## src/rtl/frame_tx.sv

```systemverilog
// -----------------------------------------------------------------------------
// frame_tx
// Serial frame transmitter. A frame is a fixed preamble (PATTERN, MSB first),
// an 8-bit length field (MSB first), then len_reg payload bits pulled from the
// source one per cycle. sout_vld stays high for the whole frame with no gaps.
//
// Parameters
//   PAT_W     preamble width in bits
//   PATTERN   preamble value, sent MSB first
//
// Ports
//   clk       system clock, rising edge
//   rst       asynchronous active-low reset
//   start     frame request (level); the frame begins after start falls
//   len       payload length in bits, sampled every INIT cycle
//   pay_bit   payload bit from the source, valid while pay_req=1
//   sout      serial data, 0 whenever sout_vld=0
//   sout_vld  high in every cycle sout carries a frame bit
//   pay_req   high in each payload cycle; source advances after each one
//   ready     high only in IDLE
// -----------------------------------------------------------------------------
module frame_tx #(
  parameter int               PAT_W   = 4,
  parameter logic [PAT_W-1:0] PATTERN = 4'b1101
) (
  input  logic       clk,
  input  logic       rst,
  input  logic       start,
  input  logic [7:0] len,
  input  logic       pay_bit,
  output logic       sout,
  output logic       sout_vld,
  output logic       pay_req,
  output logic       ready
);

  localparam logic [2:0] IDLE     = 3'd0;
  localparam logic [2:0] INIT     = 3'd1;
  localparam logic [2:0] PREAMBLE = 3'd2;
  localparam logic [2:0] LENGTH   = 3'd3;
  localparam logic [2:0] PAYLOAD  = 3'd4;

  localparam logic [7:0] PRE_LAST = 8'(PAT_W - 1);

  logic [2:0]       state_r,   state_s;
  logic [7:0]       bit_cnt_r, bit_cnt_s;
  logic [7:0]       down_cnt_r, down_cnt_s;
  logic [7:0]       len_r,     len_s;
  // Preamble bits are taken from the top of a shift register that is
  // reloaded from PATTERN in INIT, so no variable-width index is needed.
  logic [PAT_W-1:0] pat_sh_r,  pat_sh_s;
  logic             len_bit_s;

  // Current length-field bit, MSB first.
  always_comb begin
    len_bit_s = len_r[3'd7 - bit_cnt_r[2:0]];
  end

  // Next-state and counter logic.
  always_comb begin
    state_s    = state_r;
    bit_cnt_s  = bit_cnt_r;
    down_cnt_s = down_cnt_r;
    len_s      = len_r;
    pat_sh_s   = pat_sh_r;
    case (state_r)
      IDLE: begin
        if (start) begin
          state_s = INIT;
        end else begin
          state_s = IDLE;
        end
      end
      INIT: begin
        // Keep re-sampling len while start is held; the last sample wins.
        len_s     = len;
        bit_cnt_s = 8'd0;
        pat_sh_s  = PATTERN;
        if (!start) begin
          state_s = PREAMBLE;
        end else begin
          state_s = INIT;
        end
      end
      PREAMBLE: begin
        pat_sh_s = pat_sh_r << 1'b1;
        if (bit_cnt_r == PRE_LAST) begin
          state_s   = LENGTH;
          bit_cnt_s = 8'd0;
        end else begin
          bit_cnt_s = bit_cnt_r + 8'd1;
        end
      end
      LENGTH: begin
        if (bit_cnt_r == 8'd7) begin
          bit_cnt_s = 8'd0;
          if (len_r == 8'd0) begin
            state_s = IDLE;
          end else begin
            state_s    = PAYLOAD;
            down_cnt_s = len_r;
          end
        end else begin
          bit_cnt_s = bit_cnt_r + 8'd1;
        end
      end
      PAYLOAD: begin
        // Leaving at a count of 1 lands the counter on 0; a count of 0 can
        // never be loaded, but it also exits rather than wrapping.
        if (down_cnt_r <= 8'd1) begin
          state_s    = IDLE;
          down_cnt_s = 8'd0;
        end else begin
          down_cnt_s = down_cnt_r - 8'd1;
        end
      end
      default: begin
        state_s    = IDLE;
        bit_cnt_s  = 8'd0;
        down_cnt_s = 8'd0;
      end
    endcase
  end

  // State and counter registers with asynchronous active-low reset.
  always_ff @(posedge clk or negedge rst) begin
    if (!rst) begin
      state_r    <= IDLE;
      bit_cnt_r  <= 8'd0;
      down_cnt_r <= 8'd0;
      len_r      <= 8'd0;
      pat_sh_r   <= '0;
    end else begin
      state_r    <= state_s;
      bit_cnt_r  <= bit_cnt_s;
      down_cnt_r <= down_cnt_s;
      len_r      <= len_s;
      pat_sh_r   <= pat_sh_s;
    end
  end

  // Outputs decoded from the state; payload data passes straight through.
  always_comb begin
    sout     = 1'b0;
    sout_vld = 1'b0;
    pay_req  = 1'b0;
    ready    = 1'b0;
    case (state_r)
      IDLE: begin
        ready = 1'b1;
      end
      INIT: begin
        ready = 1'b0;
      end
      PREAMBLE: begin
        sout     = pat_sh_r[PAT_W-1];
        sout_vld = 1'b1;
      end
      LENGTH: begin
        sout     = len_bit_s;
        sout_vld = 1'b1;
      end
      PAYLOAD: begin
        sout     = pay_bit;
        sout_vld = 1'b1;
        pay_req  = 1'b1;
      end
      default: begin
        ready = 1'b0;
      end
    endcase
  end

endmodule
```

## config.mk

```make
export PLATFORM = ihp-sg13g2
export DESIGN_NAME = frame_tx
export DESIGN_NICKNAME = d
export VERILOG_FILES = /design/src/rtl/frame_tx.sv
export SDC_FILE = /design/constraint.sdc
export NUM_CORES = 1
export LEC_CHECK = 0
export BUFFER_PORTS_ARGS = -buffer_cell sg13g2_buf_2
export CAP_MARGIN = 20
export CORE_MARGIN = 20
export CORE_UTILIZATION = 60
export CTS_CLUSTER_SIZE = 4
export DETAILED_ROUTE_END_ITERATION = 16
export HOLD_SLACK_MARGIN = 0.1
export MAX_ROUTING_LAYER = Metal4
export PLACE_DENSITY = 0.82
export SKIP_CTS_REPAIR_TIMING = 1
export SYNTH_ARGS = -nofsm -noshare
export SYNTH_HDL_FRONTEND = slang
export SYNTH_SLANG_ARGS = --single-unit
export TNS_END_PERCENT = 100
```

## constraint.sdc

```tcl
create_clock -name clk -period 2.9 [get_ports clk]
set_clock_uncertainty 0.05 [all_clocks]
set_input_delay 0.29 -clock clk [delete_from_list [all_inputs] [get_ports clk]]
set_output_delay 0.29 -clock clk [all_outputs]
set_load 0.02 [all_outputs]
```

[Yosys cells after proc, flatten, opt, wreduce, memory -nomap -nowiden]
Index checks and enable logic that the tools add are counted.
Storage, ports and cells
  register bits after elaboration: 31
  input bits: 12
  word-level logic and storage cells: 50
Operators by class
  add/subtract/negate cells: 3
  magnitude comparators: 2
  eq/ne operators: 10
  multiplexer cells: 21
  bitwise gates (word level): 1
  reductions and logical operators: 8
Operators by type and width (number)
  8-bit case mux with 3 select lines: 2
  8-bit 2-to-1 mux: 5
  3-bit case mux with 5 select lines: 1
  3-bit 2-to-1 mux: 4
  8-bit by 1-bit adder with 8-bit output, second input constant: 1
  8-bit by 2-bit equality test with 1-bit output, second input constant: 1
  8-bit by 3-bit equality test with 1-bit output, second input constant: 1
  8-bit by 1-bit <= comparator with 1-bit output, second input constant: 1
  8-bit logical NOT: 1
  2-bit != test, second input constant: 4
  4-bit case mux with 2 select lines: 1
  8-bit by 1-bit subtractor with 8-bit output, second input constant: 1
  3-bit by 2-bit equality test with 1-bit output, second input constant: 2
  3-bit AND reduction: 2
  3-bit OR reduction: 2
  1-bit 2-to-1 mux: 5
  3-bit by 4-bit less-than comparator with 1-bit output, second input constant: 1
  1-bit binary-select mux with 3-bit select: 1
  3-bit by 1-bit equality test with 1-bit output, second input constant: 1
  3-bit equality test, second input constant: 1
  3-bit logical NOT: 1
  1-bit case mux with 3 select lines: 1
  3-bit subtractor, first input constant: 1
  2-bit 2-to-1 mux: 1
  3 further kinds: 3

[Depth between registers and ports, before layout]
Gate-level depths: netlist of the first run.
  word-level depth: 4
  mapped depth: 7
  mapped depth without buffers: 5

[Worst setup path before layout of the first run]
Ideal clock, no wire load.
  path kind: reg-to-reg
  start: reg state_r[0]
  end: reg down_cnt_r[5]
  arrival: 1.007 ns
  setup slack: 1.714 ns
  stages on the path, launching flop included: 7
  path buffers: 1
  period minus slack after synthesis: 1.186 ns
  cells stage by stage: dfrbpq_1 > nor2_2 > and2_1 > nor2b_2 > buf_4 > a22oi_1 > o21ai_1
On the way
  longest elaborated chain between the ends: 4
RTL lines
  start: declaration: line 45  | logic [2:0] state_r, state_s;
  start signal: assignment: line 134  | state_r <= state_s;
  3-bit by 2-bit equality test with 1-bit output, or another cell as far along: line 66  | case (state_r)
  3-bit OR reduction (no source line)
  1-bit inverter (no source line)
  3-bit AND reduction (no source line)
  end signal: assignment: line 136  | down_cnt_r <= down_cnt_s;
  end: declaration: line 47  | logic [7:0] down_cnt_r, down_cnt_s;
Several ways; a longest one is shown, not always the timed one.
A chain may end at the register's enable or synchronous reset.

[Worst setup path after layout of the first run]
  start: reg bit_cnt_r[0]
  end: out sout
On the way
  longest elaborated chain between the ends: 4
RTL lines
  start: declaration: line 46  | logic [7:0] bit_cnt_r, bit_cnt_s;
  start signal: assignment: line 135  | bit_cnt_r <= bit_cnt_s;
  3-bit subtractor: line 56  | len_bit_s = len_r[3'd7 - bit_cnt_r[2:0]];
  1-bit binary-select mux with 3-bit select: line 56
  1-bit 2-to-1 mux (implied by the code): line 56
  1-bit case mux with 3 select lines: line 148  | case (state_r)
  end: declaration: line 31  | output logic sout,
No other way between the ends. The select of a mux whose other input is x is not followed.

==> summary.txt, run 1 <==
run status = completed
maximum buffer depth of the clock tree = 2
GRT overflow = 0
Cell Rows = 18
Die W = 112.8 µm
clock sinks = 31
CTS buffer count = 9
pin count of the biggest net entering global routing = 9
CP Capture Type = output pin
Tap Cells = 0
FMAX = 655.1 MHz
HP Class = primary input to flop
yosys warns = 1
die height = 112.8 µm
Yosys top cell area share = 47.73%
Startpoint Class = flop
clock-pin slew on the worst setup and hold paths = 0.04 ns
Max-Cap Viols = 0
critical path, cell by cell = mux4_1 > nand2b_1 > o21ai_1 > a21oi_1 > a21o_1 > buf_2
main flop type after synthesis = dfrbpq_1
slowest library cell on the worst path = dfrbpq_1
HPWL after DPL = 4246 µm
cells after synthesis = 185
PwrDens = 484.9 nW/µm²
gpl congestion = 0.6094
drt first pass iters = 4
DIE AREA = 12730 µm²
Final WS setup = 1.374 ns
H-tree depth = 3
drt first-iter violations = 92
register area share after synthesis = 47.73%
max-fanout violation count = 0
Clock power frac = 12.7%
most common cell after layout, fill and taps aside = dfrbpq_1
CTS tree = done
WS Path Type = flop to output pin
mapped cell area = 3182 µm²
Tmin final = 1.526 ns
required time worst endpoint = 2.56 ns
Via density = 6.806
P_int = 1170 µW
top cells by area, synth = dfrbpq_1 48%, o21ai_1 7.7%, mux2_1 5.7%
period utilisation layout = 52.63%
area leader, netlist = dfrbpq_1
Setup TNS = 0 ns
Mean Syn Cell Area = 17.20 µm²
placed cell area = 3273 µm²
initial core utilization = 64.53%
layout cell share with drive strength beyond 1 = 14.35%
nets = 229
CP max stage delay = 0.27 ns
vias in the first global route = 1527
measured slew at the worst slew-check pin = 0.3201 ns
worst-path maximum fanout = 7
# fillers = 223
area of the core = 4932 µm²
initial antenna violation count = 0
Overall Global Routing Usage = 9.218%
IO Pins = 16
Slew headroom = 87.23%
total net switching power = 482.9 µW
Post-DRT Antenna Nets = 0
Finished Cell Area = 3409 µm²
Final setup viols = 0
Flop pwr share = 54.7%
Cell variety after synth = 31
Final Slew Violations = 0
post-place setup slack = 1.472 ns
switch share = 29.21%
RSZ-0062 raised after global routing = false
n_diodes = 0
Comb pwr share = 32.6%
maximum VDD drop = 3.296 mV
DRC viols = 0
Area Overhead vs Synth = 7.127%
post-synthesis register bit count = 31
Clock Latency Late Sink = 0.22 ns
I/O Buffers = 15
first-pass GRT wire length = 9057 µm
most frequent cells in the layout = 31 x dfrbpq_1, 27 x o21ai_1, 15 x a22oi_1, 15 x buf_2, 15 x buf_1
arrival time at the worst endpoint = 1.19 ns
wire per inst = 25.38 µm
root buf cell = buf_4
WL final = 5483 µm
syn_nets = 197
Final Util = 69.13%
Pleak = 0.1170 µW
Via Count = 1470
Hold Fails Final Rpt = 0
==> state kept, by name, summed over array words and instances (netlist names) <==
signal,count
bit_cnt_r,8
down_cnt_r,8
len_r,8
pat_sh_r,4
state_r,3
==> power groups by stage <==
stage                     clock [µW]  combinational (µW)  sequential, µW
after floorplan                    0                 456             868
after global routing             235                 589             922
after detailed placement           0                 531             911
after CTS                        214                 535             904
after global placement             0                 511             903
final                            210                 539             905
==> Yosys cell counts (2+ instances only) <==
| library cell | n |
|---|---|
| buf_4 | 3 |
| nand3_1 | 10 |
| or4_1 | 3 |
| or2_1 | 2 |
| nor2_1 | 9 |
| and2_1 | 4 |
| nor2b_2 | 2 |
| nor4_1 | 4 |
| dfrbpq_1 | 31 |
| buf_8 | 4 |
| mux4_1 | 2 |
| mux2_1 | 10 |
| nor3_1 | 4 |
| xor2_1 | 2 |
| nor2b_1 | 10 |
| a22oi_1 | 15 |
| nand2_1 | 12 |
| o21ai_1 | 27 |
| nand2b_1 | 4 |
| a21oi_1 | 4 |
| nor3_2 | 2 |
| xnor2_1 | 2 |
| inv_1 | 11 |
==> critical path, delay by kind of cell, from the launching register on <==
kind	cells	cell delay, ns
buf+inv	1	0.09
simple gates	1	0.10
compound gates	3	0.24
mux	1	0.27
flops	1	0.27
==> metal layers <==
metal | part of all wire, % | vias up | routed length (µm) | track usage, %
Metal1 | - | 748 | - | -
Metal3 | 45 | 30 | 2463 | 10.23
Metal5 | 0 | - | 0 | -
Metal4 | 2.5 | 0 | 137 | 0
Metal2 | 53 | 692 | 2882 | 17.08
==> kinds of logic after synthesis <==
family	Yosys count	share of synthesized area, %
simple gates	70	20.64
flops	31	47.73
mux	13	8.724
buf+inv	20	6.729
xor+xnor	4	1.825
compound gates	47	14.35
==> stage by stage <==
stage | power (µW) | instances | hold WS, ns
final | 1653 | 216 | 0.1837
after global routing | 1745 | 216 | 0.1669
after CTS | 1653 | 216 | 0.1749
after detailed placement | 1442 | 206 | 0.2507
after global placement | 1414 | 206 | 0.2398
after floorplan | 1325 | 185 | 0.2248
==> path summary, 6_finish.rpt <==
| check | from | endpoint | slack (ns) | cells past startpoint |
|---|---|---|---|---|
| max in group asynchronous | rst | bit_cnt_r[6]$_DFFE_PN0N_ | 2.00 | 3 |
| min in group asynchronous | rst | state_r[1]$_DFFE_PN0P_ | 0.22 | 1 |
| max reg2reg | bit_cnt_r[5]$_DFFE_PN0N_ | down_cnt_r[4]$_DFFE_PN0P_ | 1.44 | 6 |
| max | bit_cnt_r[0]$_DFFE_PN0N_ | sout | 1.37 | 6 |
| min reg2reg | pat_sh_r[1]$_DFFE_PN0P_ | pat_sh_r[1]$_DFFE_PN0P_ | 0.26 | 2 |
| min | start | state_r[1]$_DFFE_PN0P_ | 0.18 | 2 |
==> layout make-up <==
| type | instances | area, µm² | area share [%] |
|---|---|---|---|
| multi-input cells | 134 | 1450 | 42.52 |
| clock inverters | 1 | 5.443 | 0.1597 |
| clock buffers | 9 | 130.6 | 3.832 |
| flip-flops and latches | 31 | 1519 | 44.54 |
| inverters | 11 | 59.88 | 1.756 |
| repair buffers | 30 | 244.9 | 7.185 |
(Power assumes the default switching activity.)
==> run 2: changes to the inputs <==
--- a/config.mk
+++ b/config.mk
@@ -5,15 +5,16 @@
 export SDC_FILE = /design/constraint.sdc
 export NUM_CORES = 1
 export LEC_CHECK = 0
+export ABC_AREA = 1
 export BUFFER_PORTS_ARGS = -buffer_cell sg13g2_buf_2
 export CAP_MARGIN = 20
 export CORE_MARGIN = 20
-export CORE_UTILIZATION = 60
+export CORE_UTILIZATION = 59
 export CTS_CLUSTER_SIZE = 4
 export DETAILED_ROUTE_END_ITERATION = 16
 export HOLD_SLACK_MARGIN = 0.1
 export MAX_ROUTING_LAYER = Metal4
-export PLACE_DENSITY = 0.82
+export PLACE_DENSITY = 0.81
 export SKIP_CTS_REPAIR_TIMING = 1
 export SYNTH_ARGS = -nofsm -noshare
 export SYNTH_HDL_FRONTEND = slang
==> constraint.sdc (replaced) <==
create_clock -name clk -period 1.6 [get_ports clk]
set_clock_uncertainty 0.05 [all_clocks]
set_input_delay 0.16 -clock clk [delete_from_list [all_inputs] [get_ports clk]]
set_output_delay 0.16 -clock clk [all_outputs]
set_load 0.02 [all_outputs]
==> run 2 against run 1 <==
Compared with the run above:
- register-to-register slack lost 1.1 ns
- synthesized cell count grew 25%
- sequential power grew 77%
- total power grew 75%
- clock-buffer cell count is the same
- core utilization grew 3.5 points
==> summary.txt, run 2 <==
period utilisation layout = 83.07%
Hold Fails Final Rpt = 0
top cells by area, synth = dfrbpq_1 47%, nand2_1 17%, nor2_1 5.4%
initial core utilization = 64.02%
Comb pwr share = 31.5%
area of the core = 4997 µm²
root buf cell = buf_4
maximum buffer depth of the clock tree = 2
FMAX = 752.4 MHz
CP delay by family, top = simple AND/OR/NAND/NOR gates
syn_nets = 243
register area share after synthesis = 47.48%
P_int = 2034 µW
CP max stage delay = 0.21 ns
Area Overhead vs Synth = 13.39%
slowest library cell on the worst path = dfrbpq_1
arrival time at the worst endpoint = 1.12 ns
Buf+Inv Stages, Crit Path = 2
Final Util = 72.59%
mapped cell area = 3199 µm²
worst-path maximum fanout = 8
max-fanout violation count = 0
initial antenna violation count = 0
clock-pin slew on the worst setup and hold paths = 0.04 ns
drt first pass iters = 4
Metal4 Track Usage GR = 0%
Mean Syn Cell Area = 13.85 µm²
H-tree depth = 3
critical path, cell by cell = inv_1 > nand2_2 > nor2_2 > a22oi_1 > o21ai_1 > buf_2
Max-Cap Viols = 0
Pleak = 0.1039 µW
list of most frequent post-synthesis cells = 74 x nand2_1, 31 x dfrbpq_1, 28 x inv_1
CP Capture Type = output pin
WL final = 5319 µm
total power = 2893 µW
DIE AREA = 12910 µm²
Via Count = 1550
vias in the first global route = 1534
Yosys top cell area share = 47.48%
GR Layer Usage Metal3 = 10.12%
placed cell area = 3360 µm²
# fillers = 242
pin count of the biggest net entering global routing = 9
Metal4 WL post-DR = 108 µm
post-synthesis register bit count = 31
wire length on Metal2 = 2740 µm
Startpoint Class = flop
drt first-iter violations = 76
first-pass GRT wire length = 8474 µm
run status = completed
GRT overflow = 0
Cell variety after synth = 24
switch share = 29.70%
DRC viols = 0
maximum VDD drop = 9.838 mV
routed wl Metal3 = 2470 µm
layout cell share with drive strength beyond 1 = 13.33%
required time worst endpoint = 1.39 ns
Tap Cells = 0
Die W = 113.6 µm
area leader, netlist = dfrbpq_1
total net switching power = 859.4 µW
Post-DRT Antenna Nets = 0
Clock power frac = 13.3%
Finished Cell Area = 3627 µm²
Clock Latency Late Sink = 0.23 ns
die height = 113.6 µm
Final setup viols = 0
yosys warns = 1
HPWL after DPL = 3973 µm
measured slew at the worst slew-check pin = 0.2444 ns
wire per inst = 19.70 µm
CTS tree = done
Final Slew Violations = 0
Overall Global Routing Usage = 8.523%
Largest regs = bit_cnt_r: 8 flops, down_cnt_r: 8 flops, len_r: 8 flops
busiest grt layer = Metal2
I/O Buffers = 15
HP Class = primary input to flop
PwrDens = 797.8 nW/µm²
Setup TNS = 0 ns
RSZ-0062 raised after global routing = false
clock sinks = 31
most frequent cells in the layout = 74 x nand2_1, 31 x dfrbpq_1, 29 x inv_1, 24 x nor2_1, 15 x buf_2
most common cell after layout, fill and taps aside = nand2_1
nets = 283
Slew headroom = 90.25%
CTS buffer count = 9
Flop pwr share = 55.2%
Tmin final = 1.329 ns
Via density = 5.741
Cell Rows = 18
gpl congestion = 0.5944
main flop type after synthesis = dfrbpq_1
cells after synthesis = 231
most frequent cell after synthesis = nand2_1
Global Route Metal2 Usage = 14.92%
Layout Cells excl Fill = 270
WS Path Type = flop to output pin
Placed Cells = 252
n_diodes = 0
IO Pins = 16
run 2: worst paths after layout:
kind / start / to / slack, ns / cells after the start
setup reg to reg: state_r[1]$_DFFE_PN0P_ / down_cnt_r[3]$_DFFE_PN0P_ / 0.35 / 8
hold reg to reg: down_cnt_r[6]$_DFFE_PN0P_ / down_cnt_r[6]$_DFFE_PN0P_ / 0.24 / 2
max in group asynchronous: rst / bit_cnt_r[3]$_DFFE_PN0N_ / 0.96 / 3
setup / recovery: state_r[2]$_DFFE_PN0P_ / sout / 0.27 / 6
min in group asynchronous: rst / len_r[1]$_DFFE_PN0P_ / 0.13 / 1
hold / removal: start / state_r[0]$_DFFE_PN0P_ / 0.12 / 3
run 2: cell type report:
| cell class | instances | area [µm²] | share of cell area [%] |
|---|---|---|---|
| clock inverter | 1 | 5.443 | 0.1501 |
| multi-input combinational | 165 | 1452 | 40.02 |
| timing repair buffer | 34 | 346.6 | 9.555 |
| inverter | 30 | 174.2 | 4.802 |
| clock buffer | 9 | 130.6 | 3.602 |
| sequential | 31 | 1519 | 41.87 |
run 2: power by group through the flow:
stage | registers (µW) | clock network (µW) | logic (µW)
global route | 1620 | 428 | 1020
CTS | 1600 | 394 | 893
global placement | 1610 | 0 | 868
floorplan | 1560 | 0 | 714
finish | 1600 | 384 | 911
detailed placement | 1610 | 0 | 886
run 2: worst reg2reg max path: cells and delay by family, from the launching register on:
family / cells / stage delay, ns
AND/OR/NAND/NOR: 7 / 0.69
flip-flops: 1 / 0.21
buffers and inverters: 1 / 0.18
run 2: cells by family after synthesis:
group	count (synthesis)	share of synthesized area, %
multiplexers	7	3.971
AO/OA/AOI/OAI	27	7.938
flip-flops	31	47.48
buffers and inverters	35	7.147
AND/OR/NAND/NOR	127	31.65
XOR/XNOR	4	1.815
run 2: metal layers:
layer   vias to the layer above  share of wire [%]
Metal1                      833                  -
Metal2                      685                 52
Metal3                       32                 46
Metal4                        0                2.0
Metal5                        -                  0
run 2: metrics by stage:
stage               hold slack [ns]  setup WS, ns
finish                       0.1169        0.2709
global route                 0.1076        0.1521
CTS                         0.07219        0.2492
detailed placement           0.2316        0.3817
global placement             0.2292        0.3339
floorplan                    0.2070        0.5806
==> run 3: changes to the inputs <==
==> constraint.sdc (replaced) <==
create_clock -name clk -period 1.4 [get_ports clk]
set_clock_uncertainty 0.05 [all_clocks]
set_input_delay 0.14 -clock clk [delete_from_list [all_inputs] [get_ports clk]]
set_output_delay 0.14 -clock clk [all_outputs]
set_load 0.02 [all_outputs]
==> run 3 against run 2 <==
Compared with the run above:
- routed wire length shrank 0.94%
- cell count grew 2.6%
- via count shrank 1.9%
- die area is the same
- sequential share of layout area shrank 0.68 points
- global-route usage is essentially flat
- final area grew 1.7%
- core utilization grew 1.2 points
- hold slack gained 0.0012 ns
- first-iteration DRC count shrank 18%
==> summary.txt, run 3 (synthesis results as in run 2) <==
Global Route Metal2 Usage = 15.00%
Die W = 113.6 µm
Final Slew Violations = 0
die height = 113.6 µm
root buf cell = buf_4
vias in the first global route = 1483
worst-path maximum fanout = 6
most frequent cells in the layout = 74 x nand2_1, 31 x dfrbpq_1, 29 x inv_1, 24 x nor2_1, 17 x buf_1
Largest regs = bit_cnt_r: 8 flops, down_cnt_r: 8 flops, len_r: 8 flops
area of the core = 4997 µm²
Pleak = 0.1042 µW
most common cell after layout, fill and taps aside = nand2_1
Cell Rows = 18
Tmin final = 1.268 ns
initial core utilization = 64.02%
Max-Cap Viols = 0
Sequential Area = 1519 µm²
nets = 290
DIE AREA = 12910 µm²
Overall Global Routing Usage = 8.534%
gpl congestion = 0.5985
GR Layer Usage Metal3 = 10.09%
GRT overflow = 0
RSZ-0062 raised after global routing = false
HP Class = primary input to asynchronous set/reset pin
layout cell share with drive strength beyond 1 = 13.00%
Final WS setup = 0.1318 ns
Setup TNS = 0 ns
Final setup viols = 0
clock sinks = 31
area occupied by multi-input gates = 1452 µm²
run status = completed
max-fanout violation count = 0
drt first pass iters = 4
first-pass GRT wire length = 8445 µm
busiest grt layer = Metal2
n_diodes = 0
Area Overhead vs Synth = 15.26%
WL final = 5269 µm
Startpoint Class = flop
worst reg2reg path depth = 10
post-place setup slack = 0.2115 ns
# fillers = 226
drt first-iter violations = 62
Tap Cells = 0
PwrDens = 896.3 nW/µm²
pin count of the biggest net entering global routing = 9
Metal4 Track Usage GR = 0%
Post-DRT Antenna Nets = 0
measured slew at the worst slew-check pin = 0.2241 ns
wire per inst = 19.02 µm
clock-pin slew on the worst setup and hold paths = 0.04 ns
Hold Fails Final Rpt = 0
CTS buffer count = 9
CTS tree = done
total power = 3305 µW
maximum buffer depth of the clock tree = 2
FMAX = 788.5 MHz
IO Pins = 16
initial antenna violation count = 0
arrival time at the worst endpoint = 1.08 ns
Slew headroom = 91.06%
maximum VDD drop = 6.862 mV
I/O Buffers = 15
Clock Latency Late Sink = 0.22 ns
DRC viols = 0
period utilisation layout = 90.58%
required time worst endpoint = 1.21 ns
H-tree depth = 3
WS Path Type = flop to output pin
Via density = 5.487
Via Count = 1520
CP Capture Type = output pin
HPWL after DPL = 3887 µm
-- run 3: cell types whose count changed in the layout (fill, tap and decap cells not counted) --
cell	delta
buf_1	+6
dlygate4sd3_1	+1
-- run 3: critical path, stage by stage (launching register included) --
cell and delay (ns):
dfrbpq_1 0.23, nand2_1 0.09, nor2_1 0.20, o21ai_1 0.09, o21ai_1 0.12, buf_2 0.13
-- run 3: metrics by stage --
stage / cells / hold slack [ns] / cell area (µm²) / utilization [%]
final: 277 / 0.1181 / 3687 / 73.78
after global routing: 277 / 0.1095 / 3687 / 73.78
after CTS: 265 / 0.04917 / 3518 / 70.41
after detailed placement: 255 / 0.2297 / 3382 / 67.68
after global placement: 255 / 0.2305 / 3382 / 67.68
after floorplan: 231 / 0.1870 / 3199 / -
-- run 3: routing by layer --
layer / vias to the layer above / share of wire, % / wire, µm
Metal1: 846 / - / -
Metal2: 646 / 53 / 2809
Metal3: 28 / 44 / 2333
Metal4: 0 / 2.4 / 126
Metal5: - / 0 / 0
-- run 3: worst paths after layout --
kind / startpoint / end / slack, ns
setup / recovery: state_r[0]$_DFFE_PN0P_ / sout / 0.13
hold / removal: rst / down_cnt_r[3]$_DFFE_PN0P_ / 0.12
max in group asynchronous: rst / down_cnt_r[5]$_DFFE_PN0P_ / 0.89
min in group clk: down_cnt_r[6]$_DFFE_PN0P_ / down_cnt_r[6]$_DFFE_PN0P_ / 0.24
setup reg to reg: bit_cnt_r[0]$_DFFE_PN0N_ / down_cnt_r[7]$_DFFE_PN0P_ / 0.19
hold reg to reg: down_cnt_r[6]$_DFFE_PN0P_ / down_cnt_r[6]$_DFFE_PN0P_ / 0.24
-- run 3: cell type report --
cell class / instances / share of cell area [%]
multi-input combinational: 165 / 39.37
clock buffer: 9 / 3.543
timing repair buffer: 41 / 11.02
clock inverter: 1 / 0.1476
sequential: 31 / 41.19
inverter: 30 / 4.724
-- run 3: power breakdown --
part	switching [µW]	internal [µW]	total (µW)
registers	182	1640	1830
logic	592	457	1050
clock network	193	236	429
total	967	2340	3300
